File: src/rtl/spi_ram_pkg.sv
// Shared definitions for the SPI-fronted RAM command controller.
// Frame layout, command codes and FSM state encoding.
// Imported by the controller top and its RAM.
package spi_ram_pkg;

  // Received frame: [9:8] command, [7:0] payload
  localparam int FRAME_W   = 10;
  localparam int CMD_MSB   = 9;
  localparam int CMD_LSB   = 8;
  localparam int PAYLOAD_W = CMD_LSB;

  // Command codes carried in the top two frame bits
  localparam logic [1:0] CMD_WR_ADDR = 2'b00;
  localparam logic [1:0] CMD_WR_DATA = 2'b01;
  localparam logic [1:0] CMD_RD_ADDR = 2'b10;
  localparam logic [1:0] CMD_RD_DATA = 2'b11;

  // Controller FSM states
  typedef enum logic [1:0] {
    IDLE    = 2'd0,
    SPI_RD  = 2'd1,
    SPI_TX  = 2'd2,
    HOST_RD = 2'd3
  } state_t;

endpackage

File: src/rtl/spi_ram_mem.sv
// Single-port synchronous RAM, one-cycle registered read, no reset.
// Latency: rdata reflects the address presented at the previous rising edge.
// Out-of-range addresses: writes dropped, reads return zero.
module spi_ram_mem
  import spi_ram_pkg::*;
#(
  parameter int ADDR_WIDTH = 8,
  parameter int DATA_WIDTH = 8,
  parameter int MEM_DEPTH  = 256
) (
  input  logic                  clk,
  input  logic                  we,
  input  logic [ADDR_WIDTH-1:0] addr,
  input  logic [DATA_WIDTH-1:0] wdata,
  output logic [DATA_WIDTH-1:0] rdata
);

  // One extra bit so MEM_DEPTH == 2**ADDR_WIDTH is representable
  localparam logic [ADDR_WIDTH:0] DEPTH_LIM = (ADDR_WIDTH + 1)'(MEM_DEPTH);

  logic [DATA_WIDTH-1:0] mem_q [MEM_DEPTH];
  logic [DATA_WIDTH-1:0] rdata_q;
  logic                  in_range;

  // Address range check shared by the write and read paths
  always_comb begin
    in_range = ({1'b0, addr} < DEPTH_LIM);
  end

  // Storage write and registered read; read kept inside the clocked block so
  // the array maps onto a synchronous RAM macro
  always_ff @(posedge clk) begin
    if (we && in_range) begin
      mem_q[addr] <= wdata;
    end
    rdata_q <= in_range ? mem_q[addr] : '0;
  end

  assign rdata = rdata_q;

endmodule

File: src/rtl/spi_ram_ctrl.sv
// Decodes SPI frames into RAM address/write/read operations and shares the port with a host.
// Latency: SPI read -> tx_valid 2 cycles after accept edge; host write ack +1, host read ack +2.
// SPI has priority; frames arriving while busy are dropped with a cmd_drop strobe.
module spi_ram_ctrl
  import spi_ram_pkg::*;
#(
  parameter int ADDR_WIDTH = 8,
  parameter int DATA_WIDTH = 8,
  parameter int MEM_DEPTH  = 256
) (
  input  logic                  clk,
  input  logic                  reset,
  input  logic [FRAME_W-1:0]    rx_data,
  input  logic                  rx_valid,
  output logic [DATA_WIDTH-1:0] tx_data,
  output logic                  tx_valid,
  input  logic                  host_req,
  input  logic                  host_we,
  input  logic [ADDR_WIDTH-1:0] host_addr,
  input  logic [DATA_WIDTH-1:0] host_wdata,
  output logic [DATA_WIDTH-1:0] host_rdata,
  output logic                  host_ack,
  output logic                  cmd_drop
);

  state_t                state_q, state_d;
  logic                  rx_valid_q, rx_valid_d;
  logic [ADDR_WIDTH-1:0] wr_addr_q, wr_addr_d;
  logic [ADDR_WIDTH-1:0] rd_addr_q, rd_addr_d;
  logic [DATA_WIDTH-1:0] tx_data_q, tx_data_d;
  logic                  tx_valid_q, tx_valid_d;
  logic [DATA_WIDTH-1:0] host_rdata_q, host_rdata_d;
  logic                  host_ack_q, host_ack_d;
  logic                  cmd_drop_q, cmd_drop_d;

  logic                  accept;
  logic [1:0]            cmd;
  logic [PAYLOAD_W-1:0]  payload;
  logic                  mem_we;
  logic [ADDR_WIDTH-1:0] mem_addr;
  logic [DATA_WIDTH-1:0] mem_wdata;
  logic [DATA_WIDTH-1:0] mem_rdata;

  // Frame decode; a frame is taken only on the rising edge of rx_valid
  always_comb begin
    rx_valid_d = rx_valid;
    accept     = rx_valid & ~rx_valid_q;
    cmd        = rx_data[CMD_MSB:CMD_LSB];
    payload    = rx_data[CMD_LSB-1:0];
  end

  // Next-state, RAM port arbitration and output strobes
  always_comb begin
    state_d      = state_q;
    wr_addr_d    = wr_addr_q;
    rd_addr_d    = rd_addr_q;
    tx_data_d    = tx_data_q;
    tx_valid_d   = 1'b0;
    host_rdata_d = host_rdata_q;
    host_ack_d   = 1'b0;
    cmd_drop_d   = 1'b0;
    mem_we       = 1'b0;
    mem_addr     = rd_addr_q;
    mem_wdata    = DATA_WIDTH'(payload);

    case (state_q)
      IDLE: begin
        if (accept) begin
          // SPI frame wins the port; any host request waits
          case (cmd)
            CMD_WR_ADDR: wr_addr_d = ADDR_WIDTH'(payload);
            CMD_WR_DATA: begin
              mem_we    = 1'b1;
              mem_addr  = wr_addr_q;
              mem_wdata = DATA_WIDTH'(payload);
            end
            CMD_RD_ADDR: rd_addr_d = ADDR_WIDTH'(payload);
            default: begin
              mem_addr = rd_addr_q;
              state_d  = SPI_RD;
            end
          endcase
        end else if (host_req && !host_ack_q) begin
          // host_req is still high during its own ack cycle; do not re-grant it
          mem_addr = host_addr;
          if (host_we) begin
            mem_we     = 1'b1;
            mem_wdata  = host_wdata;
            host_ack_d = 1'b1;
          end else begin
            state_d = HOST_RD;
          end
        end
      end
      SPI_RD: begin
        tx_data_d = mem_rdata;
        state_d   = SPI_TX;
      end
      SPI_TX: begin
        tx_valid_d = 1'b1;
        state_d    = IDLE;
      end
      HOST_RD: begin
        host_rdata_d = mem_rdata;
        host_ack_d   = 1'b1;
        state_d      = IDLE;
      end
      default: state_d = IDLE;
    endcase

    // A frame landing while an operation is in flight is discarded
    if (accept && (state_q != IDLE)) begin
      cmd_drop_d = 1'b1;
    end
  end

  // State and registered outputs; reset cancels any pending strobe
  always_ff @(posedge clk or posedge reset) begin
    if (reset) begin
      state_q      <= IDLE;
      rx_valid_q   <= 1'b0;
      wr_addr_q    <= '0;
      rd_addr_q    <= '0;
      tx_data_q    <= '0;
      tx_valid_q   <= 1'b0;
      host_rdata_q <= '0;
      host_ack_q   <= 1'b0;
      cmd_drop_q   <= 1'b0;
    end else begin
      state_q      <= state_d;
      rx_valid_q   <= rx_valid_d;
      wr_addr_q    <= wr_addr_d;
      rd_addr_q    <= rd_addr_d;
      tx_data_q    <= tx_data_d;
      tx_valid_q   <= tx_valid_d;
      host_rdata_q <= host_rdata_d;
      host_ack_q   <= host_ack_d;
      cmd_drop_q   <= cmd_drop_d;
    end
  end

  spi_ram_mem #(
    .ADDR_WIDTH (ADDR_WIDTH),
    .DATA_WIDTH (DATA_WIDTH),
    .MEM_DEPTH  (MEM_DEPTH)
  ) u_mem (
    .clk   (clk),
    .we    (mem_we),
    .addr  (mem_addr),
    .wdata (mem_wdata),
    .rdata (mem_rdata)
  );

  assign tx_data    = tx_data_q;
  assign tx_valid   = tx_valid_q;
  assign host_rdata = host_rdata_q;
  assign host_ack   = host_ack_q;
  assign cmd_drop   = cmd_drop_q;

endmodule

File: config.mk
export PLATFORM = asap7
export DESIGN_NAME = spi_ram_ctrl
export DESIGN_NICKNAME = d
export VERILOG_FILES = /design/src/rtl/spi_ram_pkg.sv /design/src/rtl/spi_ram_mem.sv /design/src/rtl/spi_ram_ctrl.sv
export SDC_FILE = /design/constraint.sdc
export NUM_CORES = 2
export LEC_CHECK = 0
export BUFFER_PORTS_ARGS = -buffer_cell BUFx4_ASAP7_75t_R
export CELL_PAD_IN_SITES_DETAIL_PLACEMENT = 0
export CELL_PAD_IN_SITES_GLOBAL_PLACEMENT = 1
export CORE_AREA = 2 2 73.9 38.2
export CORNER = BC
export CTS_BUF_LIST = BUFx16f_ASAP7_75t_R
export DETAILED_ROUTE_END_ITERATION = 10
export DIE_AREA = 0 0 75.9 40.2
export PLACE_DENSITY_LB_ADDON = 0.1
export SYNTH_ARGS = -nofsm -noshare
export SYNTH_HDL_FRONTEND = slang
export SYNTH_SLANG_ARGS = --single-unit
File: constraint.sdc
# times in ps, capacitances in fF
create_clock -name clk -period 920 [get_ports clk]
set_clock_uncertainty 5 [all_clocks]
set_input_delay 138 -clock clk [delete_from_list [all_inputs] [get_ports clk]]
set_output_delay 138 -clock clk [all_outputs]
set_load 2 [all_outputs]
==> impl_summary.txt <==
----------------------------------------------------
[Floorplan]
  Starting utilization of the core area ... 0.5584
  Row cnt ... 133
  Number of top-level pins ... 50
  Placeable core region ... 0.002579 sq mm
  Die outline height ... 40.20 microns
  Die footprint ... 0.003051 sq mm
  Die X ... 75.90 microns

[Logic synthesis]
  Register bit total from synthesis ... 2094
  Number of synthesis warnings ... 1
  Cell count after synthesis ... between 10k and 15k
  Prevailing post-synth register cell ... DFFHQNx1_ASAP7_75t_R
  Share of synthesized flip-flops with an asynchronous set or reset ... 0.01815
  Fraction of the yosys area taken by sequential cells ... 0.4263
  Post-synthesis average cell area ... 0.1349 sq um
  Cell area after technology mapping ... 0.001440 sq mm
  Netlist cell types ... 40

[Worst hold path]
  Cells on Worst Hold Path ... 1
  Classification of the worst-slack hold path ... reg -> reg
  HP Start ... tx_data[7]$_DFFE_PP0P_
  Hold Path End ... tx_data[7]$_DFFE_PP0P_

[Routing]
  Number of remaining DRC errors ... 0
  Number of vias per cell ... 9.490
  Routed wire length per instance ... 3.469 microns
  Detailed Routing Iterations Pass 1 ... 5
  Post-detailed-routing wire length ... 36100 microns
  M3 WL ... 16190 microns
  Routed length on M2 ... roughly 15000 microns
  DRC marker count from the first detailed-route iteration ... 2482
  Remaining antenna violation count after routing ... 0
  M4 Routed Length ... roughly 4300 microns
  Detailed-route via count ... 98.74k

[Power and ir drop]
  Maximum VDD drop ... 3.021 mV
  Overall Power ... 9532 uW
  Standby leakage power ... 0.9822 uW
  Areal power density over the cells ... 6649 mW/mm^2

[Finish]
  Fraction of layout cells with a size suffix above 1 ... 0.2948
  Antenna diode count ... 0
  Final standard cell count with taps included and fillers excluded ... 10.41k
  Final nets ... 9961
  Synth-to-layout area growth ... -0.4454%

[Timing]
  Number of setup violations in the final report ... 0
  Fmax ... about 1.5 GHz
  Worst-Margin Slew ... about 350 ps
  Number of hold violations in the final report ... 0
  Final Slew Violations ... just under 50
  WHS ... around 35 ps
  Post-layout min period ... 671.6 ps
  Unrepaired setup endpoints after global routing ... false
  Relative slew slack ... -0.08181
  Period Utilization, post-route ... 0.7300
  Setup TNS ... 0 ps

[Global routing]
  Pin count of the biggest net entering global routing ... 120
  Overall track demand over capacity in global routing ... 0.1349
  Number of global-route vias before repair ... between 80k and 90k
  Wire length of the first global-routing pass ... between 50000 and 60000 microns
  Total grt overflow ... 0

[Place]
  Final RePlAce weighted congestion ... 0.5809
  Inst Count DP ... around 10k
  IO buf count ... between 40 and 50
  HPWL reported at the end of detailed placement ... 21220 microns

[Worst setup path]
  Setup slack of the most critical reg-to-reg path ... approximately 250 ps
  Highest net fanout along the worst path ... 72
  Category of the critical setup timing path ... reg -> reg
  Signal arrival time at the worst endpoint ... 743 ps
  CP startpoint kind ... flip-flop
  FF-to-FF Start ... state_q[1]$_DFFE_PP0P_
  Critical path capture point type ... flip-flop
  Worst path required time ... 991 ps
  Worst-case reg-to-reg path depth ... 10
  Destination of the worst register-to-register timing path ... u_mem.rdata[3]$_DFF_P_

[Outcome]
  Failing checks ... slew limit
  Run status ... finished, violations left

[CTS]
  Post-CTS clock slew at the launch and capture registers of the worst setup and hold paths ... 18 ps
  Maximum count of clock buffers along a single path ... 3
  Clock latency at the later pin of the worst-skew pair ... 94 ps
  Number of buffers created by CTS ... 94
  Number of setup buffers added after CTS ... 0
  Sink Count ... 2094
  Number of instances resized during post-cts repair ... 0
  CTS hold repair buffers ... 0
  Clock Root Buffer ... BUFx16f_ASAP7_75t_R
  TritonCTS clock tree ... done
  H-tree level count ... 3

[Flow run]
  Number of max-cap violations ... 0

----------------------------------------------------
-- critical path: stages, from the launching register on --
cell,delay (ps)
DFFASRHQNx1_ASAP7_75t_R,87
AND2x4_ASAP7_75t_R,26
NAND2x2_ASAP7_75t_R,9
OA33x2_ASAP7_75t_R,87
NAND2x2_ASAP7_75t_R,95
NOR2x2_ASAP7_75t_R,110
AO222x2_ASAP7_75t_R,75
OA31x2_ASAP7_75t_R,18
OR5x1_ASAP7_75t_R,33
OA211x2_ASAP7_75t_R,30
AO221x1_ASAP7_75t_R,23
-- cell usage in the layout (no fill, tap or decap), types with 113 or more instances in the layout --
cell                  instances
AND2x2_ASAP7_75t_R          250
AND3x1_ASAP7_75t_R          429
AO21x1_ASAP7_75t_R          653
AO221x1_ASAP7_75t_R         168
AO32x1_ASAP7_75t_R          304
AOI21x1_ASAP7_75t_R         305
DFFHQNx1_ASAP7_75t_R       2056
INVx1_ASAP7_75t_R           163
NAND2x1_ASAP7_75t_R        2611
OA21x2_ASAP7_75t_R         2108
OA31x2_ASAP7_75t_R          113
-- worst max-delay path by stage --
stage,start,endpoint,depth (start not counted)
3_5_place_dp,rx_valid,u_mem.rdata[0]$_DFF_P_,11
4_1_cts,state_q[1]$_DFFE_PP0P_,u_mem.rdata[0]$_DFF_P_,10
5_1_grt,state_q[1]$_DFFE_PP0P_,u_mem.rdata[3]$_DFF_P_,10
2_1_floorplan,rx_valid,u_mem.mem_q[139][5]$_DFFE_PP_,14
6_report,state_q[1]$_DFFE_PP0P_,u_mem.rdata[3]$_DFF_P_,10
3_3_place_gp,rx_valid,u_mem.rdata[0]$_DFF_P_,11
-- synth_stat cells (27+ instances only) --
library cell / instances / area, sq um
AND2x2_ASAP7_75t_R: 251 / 21.96
OAI22x1_ASAP7_75t_R: 48 / 6.998
OA222x2_ASAP7_75t_R: 35 / 6.124
AO33x2_ASAP7_75t_R: 40 / 5.832
DFFASRHQNx1_ASAP7_75t_R: 38 / 14.41
OA21x2_ASAP7_75t_R: 2108 / 215.1
AO22x1_ASAP7_75t_R: 27 / 3.543
AO21x1_ASAP7_75t_R: 661 / 57.82
OA31x2_ASAP7_75t_R: 113 / 24.71
AO221x1_ASAP7_75t_R: 168 / 24.49
INVx1_ASAP7_75t_R: 150 / 6.561
BUFx2_ASAP7_75t_R: 951 / 69.33
NAND2x1_ASAP7_75t_R: 2613 / 228.6
DFFHQNx1_ASAP7_75t_R: 2056 / 599.5
AO32x1_ASAP7_75t_R: 304 / 35.46
BUFx3_ASAP7_75t_R: 86 / 7.523
AOI22x1_ASAP7_75t_R: 58 / 8.456
AOI21x1_ASAP7_75t_R: 305 / 35.58
NAND3x1_ASAP7_75t_R: 56 / 8.981
AND3x1_ASAP7_75t_R: 431 / 37.70
-- area by class of cell --
class | instances | area [sq um]
flip-flops and latches | 2094 | 613.9
repair buffers | 170 | 18.68
tie cells | 38 | 1.662
inverters | 151 | 6.619
fillers | 13120 | 1145
multi-input cells | 7381 | 742.1
well taps | 401 | 11.69
clock inverters | 63 | 4.709
clock buffers | 107 | 34.32
-- power breakdown --
part	switching, uW	total (uW)	internal, uW
Clock	1240	2340	1100
Combinational	1690	2980	1290
Sequential	232	4220	3990
Total	3160	9530	6370
-- cells by family (layout without fill, tap and decap cells) --
kind of cell | Yosys count | count (layout) | share of synthesized area
other | 1 | 38 | 0.00003037
buffers and inverters | 1197 | 491 | 0.05877
AOI/OAI and AO/OA | 3925 | 3925 | 0.3006
DFF | 2094 | 2094 | 0.4263
and+or+nand+nor | 3456 | 3456 | 0.2143
-- per-stage QoR --
stage | setup WS (ps) | cell area (sq um) | util
final | 248.4 | 1434 | 0.5559
after global routing | 251.9 | 1434 | 0.5559
after CTS | 290.2 | 1432 | 0.5554
after detailed placement | 199.3 | 1393 | 0.5403
after global placement | 200.7 | 1393 | 0.5403
after floorplan | 474.1 | 1442 | -
-- layer usage --
metal / up-vias / track usage / share of wire
M1: 35520 / - / -
M2: 56440 / 0.3503 / 0.41
M3: 6338 / 0.2522 / 0.45
M4: 411 / 0.04232 / 0.12
M5: 36 / 0.01391 / 0.015
M6: 2 / 0.002968 / 0.0025
M7: - / 0 / 0
-- registers in the layout (all words and copies together), names as in the netlist --
signal / flops
cmd_drop: 1
state_q: 2
wr_addr_q: 8
u_mem.rdata: 8
tx_valid: 1
tx_data: 8
host_rdata: 8
host_ack: 1
u_mem.mem_q: 2048
rx_valid_q: 1
rd_addr_q: 8
Note: power is estimated with default switching activity, not from simulation.
